File: src/rtl/game_tick_scheduler.sv
// game_tick_scheduler: central game timing for goose-run.
// One shared prescaler produces base ticks. Move and spawn enables are derived
// from the base ticks. The block also runs the game-phase FSM, shortens the
// move period as play continues, and keeps the score.
//
// Handshake note: start, pause and collision are single-cycle pulses with no
// back-pressure. Each pulse is acted on in the cycle it is high, or ignored if
// the current phase does not accept it. move_tick and spawn_tick are one-clock
// registered enables; the consumer must take them in the cycle they are high.
module game_tick_scheduler #(
  parameter int PRESCALE      = 1000000,
  parameter int MOVE_START    = 50,
  parameter int MOVE_MIN      = 10,
  parameter int MOVE_STEP     = 5,
  parameter int SPEEDUP_EVERY = 8,
  parameter int SPAWN_DIV     = 4
) (
  input  logic        clock,
  input  logic        reset,
  input  logic        start,
  input  logic        pause,
  input  logic        collision,
  output logic        move_tick,
  output logic        spawn_tick,
  output logic        running,
  output logic        game_over,
  output logic [3:0]  level,
  output logic [15:0] score,
  output logic [1:0]  dbg_state
);

  localparam int PW   = (PRESCALE > 1) ? $clog2(PRESCALE) : 1;
  localparam int PERW = $clog2(MOVE_START + 1);
  localparam int SPW  = (SPEEDUP_EVERY > 1) ? $clog2(SPEEDUP_EVERY) : 1;
  localparam int SDW  = (SPAWN_DIV > 1) ? $clog2(SPAWN_DIV) : 1;

  localparam logic [PW-1:0]   PRESC_LAST   = PW'(PRESCALE - 1);
  localparam logic [PERW-1:0] PERIOD_START = PERW'(MOVE_START);
  localparam logic [PERW-1:0] PERIOD_MIN   = PERW'(MOVE_MIN);
  localparam logic [PERW-1:0] PERIOD_STEP  = PERW'(MOVE_STEP);
  localparam logic [SPW-1:0]  SPD_LAST     = SPW'(SPEEDUP_EVERY - 1);
  localparam logic [SDW-1:0]  SPAWN_LAST   = SDW'(SPAWN_DIV - 1);

  // Game-phase encoding, exported on dbg_state.
  localparam logic [1:0] ST_IDLE   = 2'd0;
  localparam logic [1:0] ST_RUN    = 2'd1;
  localparam logic [1:0] ST_PAUSED = 2'd2;
  localparam logic [1:0] ST_OVER   = 2'd3;

  logic [1:0]      state_q, state_d;
  logic [PW-1:0]   presc_q, presc_d;
  logic [PERW-1:0] mcnt_q, mcnt_d;
  logic [PERW-1:0] period_q, period_d;
  logic [SPW-1:0]  spd_q, spd_d;
  logic [SDW-1:0]  spawn_q, spawn_d;
  logic [3:0]      level_q, level_d;
  logic [15:0]     score_q, score_d;
  logic            move_tick_q, move_tick_d;
  logic            spawn_tick_q, spawn_tick_d;
  logic            running_q, running_d;
  logic            game_over_q, game_over_d;

  logic            base_tick;
  logic            period_can_step;
  logic [PERW-1:0] period_last;

  // Base tick is the last prescaler count; only consulted while running.
  assign base_tick   = (presc_q == PRESC_LAST);
  assign period_last = period_q - PERW'(1);
  // One extra bit keeps MIN+STEP from wrapping, so the decrement never underflows.
  assign period_can_step = ({1'b0, period_q} >= ({1'b0, PERIOD_MIN} + {1'b0, PERIOD_STEP}));

  // Next-state logic for the phase FSM and all game counters.
  always_comb begin
    state_d      = state_q;
    presc_d      = presc_q;
    mcnt_d       = mcnt_q;
    period_d     = period_q;
    spd_d        = spd_q;
    spawn_d      = spawn_q;
    level_d      = level_q;
    score_d      = score_q;
    move_tick_d  = 1'b0;
    spawn_tick_d = 1'b0;

    case (state_q)
      ST_IDLE, ST_OVER: begin
        presc_d = '0;
        if (start) begin
          // A fresh game always starts from level 0 at the slowest speed.
          state_d  = ST_RUN;
          mcnt_d   = '0;
          period_d = PERIOD_START;
          spd_d    = '0;
          spawn_d  = '0;
          level_d  = '0;
          score_d  = '0;
        end
      end

      ST_RUN: begin
        if (collision) begin
          // Collision beats pause and beats a coincident move event.
          state_d = ST_OVER;
          presc_d = '0;
        end else begin
          if (pause) begin
            state_d = ST_PAUSED;
          end
          if (base_tick) begin
            presc_d = '0;
            if (mcnt_q == period_last) begin
              mcnt_d      = '0;
              move_tick_d = 1'b1;
              if (score_q != 16'hFFFF) begin
                score_d = score_q + 16'd1;
              end
              if (spd_q == SPD_LAST) begin
                spd_d = '0;
                if (period_can_step) begin
                  period_d = period_q - PERIOD_STEP;
                end else begin
                  period_d = PERIOD_MIN;
                end
                if (level_q != 4'hF) begin
                  level_d = level_q + 4'd1;
                end
              end else begin
                spd_d = spd_q + SPW'(1);
              end
              if (spawn_q == SPAWN_LAST) begin
                spawn_d      = '0;
                spawn_tick_d = 1'b1;
              end else begin
                spawn_d = spawn_q + SDW'(1);
              end
            end else begin
              mcnt_d = mcnt_q + PERW'(1);
            end
          end else begin
            presc_d = presc_q + PW'(1);
          end
        end
      end

      ST_PAUSED: begin
        if (pause) begin
          state_d = ST_RUN;
        end
      end

      default: begin
        state_d = ST_IDLE;
      end
    endcase
  end

  // Phase flags are registered decodes of the next state so they line up with state_q.
  always_comb begin
    running_d   = (state_d == ST_RUN);
    game_over_d = (state_d == ST_OVER);
  end

  // State registers with synchronous reset taking priority over every input.
  always_ff @(posedge clock) begin
    if (reset) begin
      state_q      <= ST_IDLE;
      presc_q      <= '0;
      mcnt_q       <= '0;
      period_q     <= PERIOD_START;
      spd_q        <= '0;
      spawn_q      <= '0;
      level_q      <= '0;
      score_q      <= '0;
      move_tick_q  <= 1'b0;
      spawn_tick_q <= 1'b0;
      running_q    <= 1'b0;
      game_over_q  <= 1'b0;
    end else begin
      state_q      <= state_d;
      presc_q      <= presc_d;
      mcnt_q       <= mcnt_d;
      period_q     <= period_d;
      spd_q        <= spd_d;
      spawn_q      <= spawn_d;
      level_q      <= level_d;
      score_q      <= score_d;
      move_tick_q  <= move_tick_d;
      spawn_tick_q <= spawn_tick_d;
      running_q    <= running_d;
      game_over_q  <= game_over_d;
    end
  end

  assign move_tick  = move_tick_q;
  assign spawn_tick = spawn_tick_q;
  assign running    = running_q;
  assign game_over  = game_over_q;
  assign level      = level_q;
  assign score      = score_q;
  assign dbg_state  = state_q;

endmodule

File: config.mk
export PLATFORM = ihp-sg13g2
export DESIGN_NAME = game_tick_scheduler
export DESIGN_NICKNAME = d
export VERILOG_FILES = /design/src/rtl/game_tick_scheduler.sv
export SDC_FILE = /design/constraint.sdc
export NUM_CORES = 1
export LEC_CHECK = 0
export BUFFER_PORTS_ARGS = -buffer_cell sg13g2_buf_2
export CORE_MARGIN = 20
export CORE_UTILIZATION = 50
export CTS_CLUSTER_SIZE = 8
export DETAILED_ROUTE_END_ITERATION = 8
export PLACE_DENSITY = 0.7
export REMOVE_ABC_BUFFERS = 1
export SYNTH_ARGS = -nofsm -noshare
export SYNTH_HDL_FRONTEND = slang
export SYNTH_SLANG_ARGS = --single-unit
File: constraint.sdc
create_clock -name clock -period 2.1 [get_ports clock]
set_input_delay 0.42 -clock clock [delete_from_list [all_inputs] [get_ports clock]]
set_output_delay 0.42 -clock clock [all_outputs]
set_load 0.005 [all_outputs]
Word level (Yosys, flattened, before mapping)
Cells that the tools add are included.
{"block": "totals", "reg_bits": 63, "in_bits": 5, "out_inout_bits": 26, "elab_cells": 99}
{"block": "op_classes", "addsub": 8, "order_cmp": 1, "n_eq_ne": 18, "muxes": 47, "bitwise": 3, "reduce_logical": 10}
{"cell": "$mux 16", "n": 5}
{"cell": "$mux 6", "n": 10}
{"cell": "$mux 20", "n": 2}
{"cell": "$pmux 20 s2", "n": 1}
{"cell": "$pmux 16 s2", "n": 1}
{"cell": "$mux 4", "n": 6}
{"cell": "$pmux 6 s2", "n": 2}
{"cell": "$add 20x1->20 const B", "n": 1}
{"cell": "$eq 20x20->1 const B", "n": 1}
{"cell": "$mux 2", "n": 9}
{"cell": "$add 16x1->16 const B", "n": 1}
{"cell": "$ne 16x16->1 const B", "n": 1}
{"cell": "$mux 3", "n": 5}
{"cell": "$ne 2x2->1 const B", "n": 7}
{"cell": "$reduce_and 6->1", "n": 2}
{"cell": "$eq 2x2->1 const B", "n": 4}
{"cell": "$pmux 4 s2", "n": 1}
{"cell": "$reduce_and 7->1", "n": 1}
{"cell": "$add 6x1->6 const B", "n": 1}
{"cell": "$eq 6x6->1", "n": 1}
{"cell": "$ge 6x4->1 const B", "n": 1}
{"cell": "$pmux 2 s3", "n": 1}
{"cell": "$pmux 3 s2", "n": 1}
{"cell": "$sub 6x1->6 const B", "n": 1}
{"cell": "other kinds (17)", "n": 21}

Longest topological paths before layout
Gate-level depths: netlist (run 1).
{"block": "logic_depth", "word_depth": 7, "depth_mapped": 11, "depth_no_buf": 7}

Worst setup path before layout (run 1)
OpenSTA, ideal clock, no wires.
{"block": "synth_path", "path_kind": "register -> register", "startpoint": "reg period_q[0]", "endpoint": "reg score_q[11], in the netlist score[11]", "setup_time_ns": 0.118, "arrival_ns": 1.388, "required_time_ns": 1.982, "setup_slack_ns": 0.595, "stages_incl_launch_ff": 11, "path_buffers": 3, "period_less_slack_ns": 1.505, "path_cell_list": "dfrbpq_1 buf_8 nor4_2 and4_1 a221oi_1 nand3b_1 buf_4 a221oi_1 buf_4 nand4_1 mux2_1"}
{"block": "synth_between", "elab_chain_cells": 4}
{"item": "start, declared", "line_no": "53", "rtl": "logic [PERW-1:0] period_q, period_d;"}
{"item": "start signal, assigned", "line_no": "183", "rtl": "period_q <= period_d;"}
{"item": "$sub 6x1->6", "line_no": "69", "rtl": "assign period_last = period_q - PERW'(1);"}
{"item": "$eq 6x6->1", "line_no": "112", "rtl": "if (mcnt_q == period_last) begin"}
{"item": "$ne 2x2->1 (no source line)"}
{"item": "$reduce_and 6->1 (no source line)"}
{"item": "end signal, assigned", "line_no": "187", "rtl": "score_q <= score_d;"}
{"item": "end, declared", "line_no": "57", "rtl": "logic [15:0] score_q, score_d;"}
Every way passes these cells.
A chain may end at the register's enable or synchronous reset.

Worst setup path after layout (run 1)
{"block": "layout_path", "startpoint": "reg period_q[0]", "endpoint": "reg score_q[15], in the netlist score[15]"}
Same word-level chain as after synthesis.

==> metrics.csv, run 1 <==
metric,value,unit
core,0.0133,mm2
wire_per_inst,21.2,um
p_seq_share,61.2,%
violations,fanout limit,
skew,0.00368,ns
synth_flop_cell,dfrbpq_1,
clock_latency,0.33,ns
ys_warn_count,1,
drv_slew,0,
grt_max_degree,17,
gp_congestion,0.503,
die_h,157,um
grt_pass1_wl,19400,um
ir_drop,4490,uV
crit_buf_inv,3,
use_metal3,11.4,%
crit_chain,"nor4_2, and4_1, a221oi_1, nand3b_1, buf_1, buf_1, a21oi_2, buf_1, nand3_1, a21oi_1",
timing.fmax,0.537,GHz
clkSinkCount,63,
core.rowCount,30,
cp.required,2.30,ns
antenna_left,0,
swShare,16.1,%
synthToLayoutAreaGrowth,13.0,%
portBuffers,30,
drt-initial-drc-count,205,
status,finished with violations,
final_cell_mix,"dfrbpq_1, tiehi, nor2_1",
switchingPower,0.000429,W
cts_buffers,17,
cts_root_buf,buf_4,
top_usage_layer,Metal2,
drc,0,
ys_seq_elements,63,
die_w,157,um
cts_tree,done,
slowest_delay,0.24,ns
use_metal2,16.4,%
slew_headroom,83.5,%
dieArea,0.0248,mm2
wirelength,11700,um
worstReg2RegStart,period_q[0],
power.density,343,mW/mm2
wl_metal4,406,um
reg2reg_depth,10,
crit_fanout,8,
critPathKind,reg -> reg,
overflow,0,
finalCriticalPeriod,1.86,ns
rsz0062_at_grt,no,
drt-pass1-iter-count,4,
cts_buffer_depth,2,
postSynthCellCount,451,
num_antenna_cells,0,
synth-seq-area-share,44.8,%
layout.nets,558,
internal_power,0.00224,W
place_hpwl,9190,um
crit_arrival,2.06,ns
crit_path_start,period_q[0],
hold_viol_final,0,
grt.total_usage,6.86,%
wl_metal3,5280,um
combPwrFrac,5.1,%
critPathTopFamily,simple AND/OR/NAND/NOR gates,
hp-class,reg -> reg,
wirelength_metal2,6010,um
maxCapViolations,0,
fin_tns_setup,0,ns
worstSetupPathDepth,10,
ctsResizeCount,0,
postSynthAreaPerCell,15.3,um2
r2r_slack,0.24,ns
setup_viol,0,
fin_crit_sh,88.6,%
metal4_usage,0.244,%
taps,0,
layout-drive-gt1-share,10.5,%
cts.clk_slew.worst_paths,0.03,ns
min-delay-start,score[13],
cp_common_cell,buf_1,
endpoint,score[15],
fanout_violations,1,
initial_core_util,51.9,%
worst_pin_slew,0.414,ns
htreeDepth,4,
syn_area,0.00689,mm2
antenna_found_initial,0,
yosysUniqueCellTypes,37,
io_pins,31,
crit_path_end_kind,register,
grt_pass1_vias,3301,
vias,3224,
start_kind,register,
cts_setup_buffers,0,
holdWs,0.305,ns
pwr-share-clk,33.7,%
via_per_inst,5.84,
slowest_stage,dfrbpq_1,
hold_buffers,0,
static-leakage-power,373,nW
r2r-end,score[15],
layer usage:
metal   vias up  share of wire (%)
Metal4        0                3.5
Metal5        -                  0
Metal3       62                 45
Metal2     1427                 51
Metal1     1735                  -
stage by stage:
step,setup slack [ns],utilization [%],cell area (um2),std cells,total power [W]
after floorplan,0.194,-,6930,479,0.00173
after global placement,0.252,55.6,7390,534,0.00178
after detailed placement,0.232,55.6,7390,534,0.00178
after CTS,0.228,58.6,7790,552,0.00269
after global routing,0.0389,58.6,7790,552,0.00277
final,0.239,58.6,7790,552,0.00267
synth_stat cells, drive strengths merged (8+ instances only):
cell / number / area share [%]
dfrbpq: 63 / 45
nor2: 55 / 5.9
a21oi: 40 / 5.3
buf: 33 / 5.6
nand2: 30 / 3.2
nand3: 26 / 3.4
and2: 22 / 2.9
nor3: 22 / 3.1
o21ai: 22 / 2.9
inv: 21 / 1.7
nand2b: 15 / 2.1
nand4: 13 / 2.1
xnor2: 12 / 2.5
nor2b: 11 / 1.4
mux2: 9 / 2.4
a221oi: 8 / 1.7
worst min-delay path by stage:
stage	endpoint	slack (ns)	depth (start not counted)
2_1_floorplan	spawn_tick	0.26	1
3_3_place_gp	score[13]	0.29	2
3_5_place_dp	score[13]	0.30	2
4_1_cts	score[13]	0.31	2
5_1_grt	game_over	0.31	3
6_report	score[13]	0.31	2
registers in the layout (all words and copies together) (netlist names), 2 cells and up:
name,flops
period_q,6
presc_q,20
spawn_q,2
level,4
dbg_state,2
mcnt_q,6
spd_q,3
score,16
power by group through the flow:
stage / clock network, W / registers (W) / logic (W)
floorplan: 0 / 0.00165 / 0.0000796
global placement: 0 / 0.00165 / 0.000132
finish: 0.000901 / 0.00164 / 0.000136
detailed placement: 0 / 0.00165 / 0.000133
global route: 0.000984 / 0.00164 / 0.000154
CTS: 0.000925 / 0.00164 / 0.000134
logic make-up (layout without fill, tap and decap cells):
logic type	after synthesis	after routing	synth area share, %
buffers and inverters	55	94	7.51
DFF	63	63	44.8
and+or+nand+nor	224	224	29.7
muxes	9	9	2.37
AOI/OAI and AO/OA	83	83	12.1
other	1	63	0.105
xor gates and xnor gates	16	16	3.37
layout make-up:
class	count	area, um2
timing repair buffer	55	454
inverter	21	114
sequential	63	3090
tie	63	457
multi-input combinational	332	3280
clock buffer	17	392
fill	734	5500
clock inverter	1	5.44
worst reg2reg max path, stage delays in order (launching register included):
cell      delay (ns)
dfrbpq_1        0.24
nor4_2          0.22
and4_1          0.20
a221oi_1        0.04
nand3b_1        0.20
buf_1           0.17
buf_1           0.15
a21oi_2         0.15
buf_1           0.18
nand3_1         0.10
a21oi_1         0.09
No activity file was read; power rests on OpenSTA's default activity.
==> run 2: changes to the inputs <==
PLACE_DENSITY = unset   (was 0.7)
PLACE_DENSITY_LB_ADDON = 0.05   (was unset)
==> metrics.csv, run 2 (synthesis gave the netlist of run 1 again) <==
metric,value,unit
die_w,157,um
r2r_slack,0.24,ns
placed_cells,536,
wirelength,11900,um
portBuffers,30,
dieArea,0.0248,mm2
crit_path_end_kind,register,
layout-drive-gt1-share,10.6,%
finalCriticalPeriod,1.86,ns
wirelength_metal2,6030,um
setup_viol,0,
hold_depth,2,
num_antenna_cells,0,
regMostFlops,presc_q,
crit_arrival,2.06,ns
cts_setup_buffers,0,
static-leakage-power,373,nW
worst_pin_slew,0.357,ns
via_per_inst,5.78,
taps,0,
hold_buffers,0,
violations,fanout limit,
fin_crit_sh,88.7,%
stdcell_count,554,
ctsResizeCount,0,
drc,0,
switchingPower,0.000434,W
final_cell_mix,"dfrbpq_1, tiehi, nor2_1",
drt-initial-drc-count,164,
critPathKind,reg -> reg,
crit_fanout,8,
reg2reg_depth,10,
largest_register_ffs,20,
swShare,16.2,%
wl_metal4,382,um
wire_per_inst,21.5,um
vias,3202,
pwr-share-clk,33.8,%
clkSinkCount,63,
grt_pass1_wl,19600,um
worstReg2RegStart,period_q[0],
ir_drop,7100,uV
p_seq_share,61.1,%
core,0.0133,mm2
htreeDepth,4,
io_pins,31,
start_kind,register,
clock_latency,0.33,ns
grt_max_degree,17,
hold_end,presc_q[12],
internal_power,0.00224,W
min-delay-start,reset,
status,finished with violations,
die_h,157,um
drv_slew,0,
grt_pass1_vias,3274,
cts_buffers,17,
cts_tree,done,
antenna_found_initial,0,
overflow,0,
combPwrFrac,5.1,%
drt-pass1-iter-count,4,
cts.clk_slew.worst_paths,0.03,ns
fanout_violations,1,
wl_metal3,5450,um
hold_viol_final,0,
fin_tns_setup,0,ns
rsz0062_at_grt,no,
timing.fmax,0.537,GHz
place_hpwl,9150,um
hp-class,in -> reg,
cts_root_buf,buf_4,
slew_headroom,85.8,%
cts_buffer_depth,2,
layout.nets,560,
r2r-end,score[14],
fillCellCount,740,
antenna_left,0,
power.density,343,mW/mm2
cp.required,2.30,ns
gp_congestion,0.501,
skew,0.00378,ns
maxCapViolations,0,
grt.total_usage,6.91,%
core.rowCount,30,
initial_core_util,51.9,%
synthToLayoutAreaGrowth,13.3,%
-- run 2: worst max-delay path, cell delays in order, from the launching register on --
cell and delay (ns):
dfrbpq_1 0.24, nor4_2 0.22, and4_1 0.20, a221oi_1 0.04
nand3b_1 0.22, buf_1 0.17, buf_1 0.14, a21oi_2 0.14
buf_1 0.18, nand3b_1 0.11, a21oi_1 0.08
-- run 2: stage by stage --
| step | area (um2) | power [W] | setup WS (ns) | hold WS [ns] | util, % |
|---|---|---|---|---|---|
| 6_report | 7800 | 0.00268 | 0.237 | 0.276 | 58.7 |
| 5_1_grt | 7800 | 0.00277 | 0.0830 | 0.259 | 58.7 |
| 4_1_cts | 7800 | 0.00270 | 0.251 | 0.273 | 58.7 |
| 3_5_place_dp | 7400 | 0.00179 | 0.265 | 0.295 | 55.8 |
| 3_3_place_gp | 7400 | 0.00179 | 0.296 | 0.292 | 55.8 |
| 2_1_floorplan | 6930 | 0.00173 | 0.194 | 0.259 | - |
-- run 2: power groups by stage --
| stage | Clock (W) | Combinational, W | Sequential [W] |
|---|---|---|---|
| global placement | 0 | 0.000134 | 0.00165 |
| floorplan | 0 | 0.0000796 | 0.00165 |
| detailed placement | 0 | 0.000136 | 0.00165 |
| global route | 0.000979 | 0.000155 | 0.00164 |
| finish | 0.000904 | 0.000136 | 0.00164 |
| CTS | 0.000932 | 0.000137 | 0.00164 |
-- run 2: layer usage --
layer   GRT usage (%)  up-vias  part of all wire [%]
Metal3           11.7       62                    46
Metal2           16.5     1402                    51
Metal4              0        4                   3.2
Metal1              -     1734                     -
Metal5              0        -                  0.49
-- run 2: worst max path at each step --
stage	start	cells after the start	slack, ns	end
after detailed placement	collision	7	0.26	level[2]
after global routing	period_q[0]	10	0.08	score[14]
after global placement	collision	7	0.30	level[2]
after floorplan	period_q[0]	7	0.19	score[11]
after CTS	period_q[0]	10	0.25	score[14]
final	period_q[0]	10	0.24	score[14]
-- run 2: final cells by class --
class	instances	area, um2	share of cell area (%)
clock buffer	17	392	5.02
multi-input combinational	332	3280	42.0
inverter	21	114	1.47
clock inverter	1	5.44	0.0698
tie	63	457	5.86
timing repair buffer	57	470	6.02
sequential	63	3090	39.6
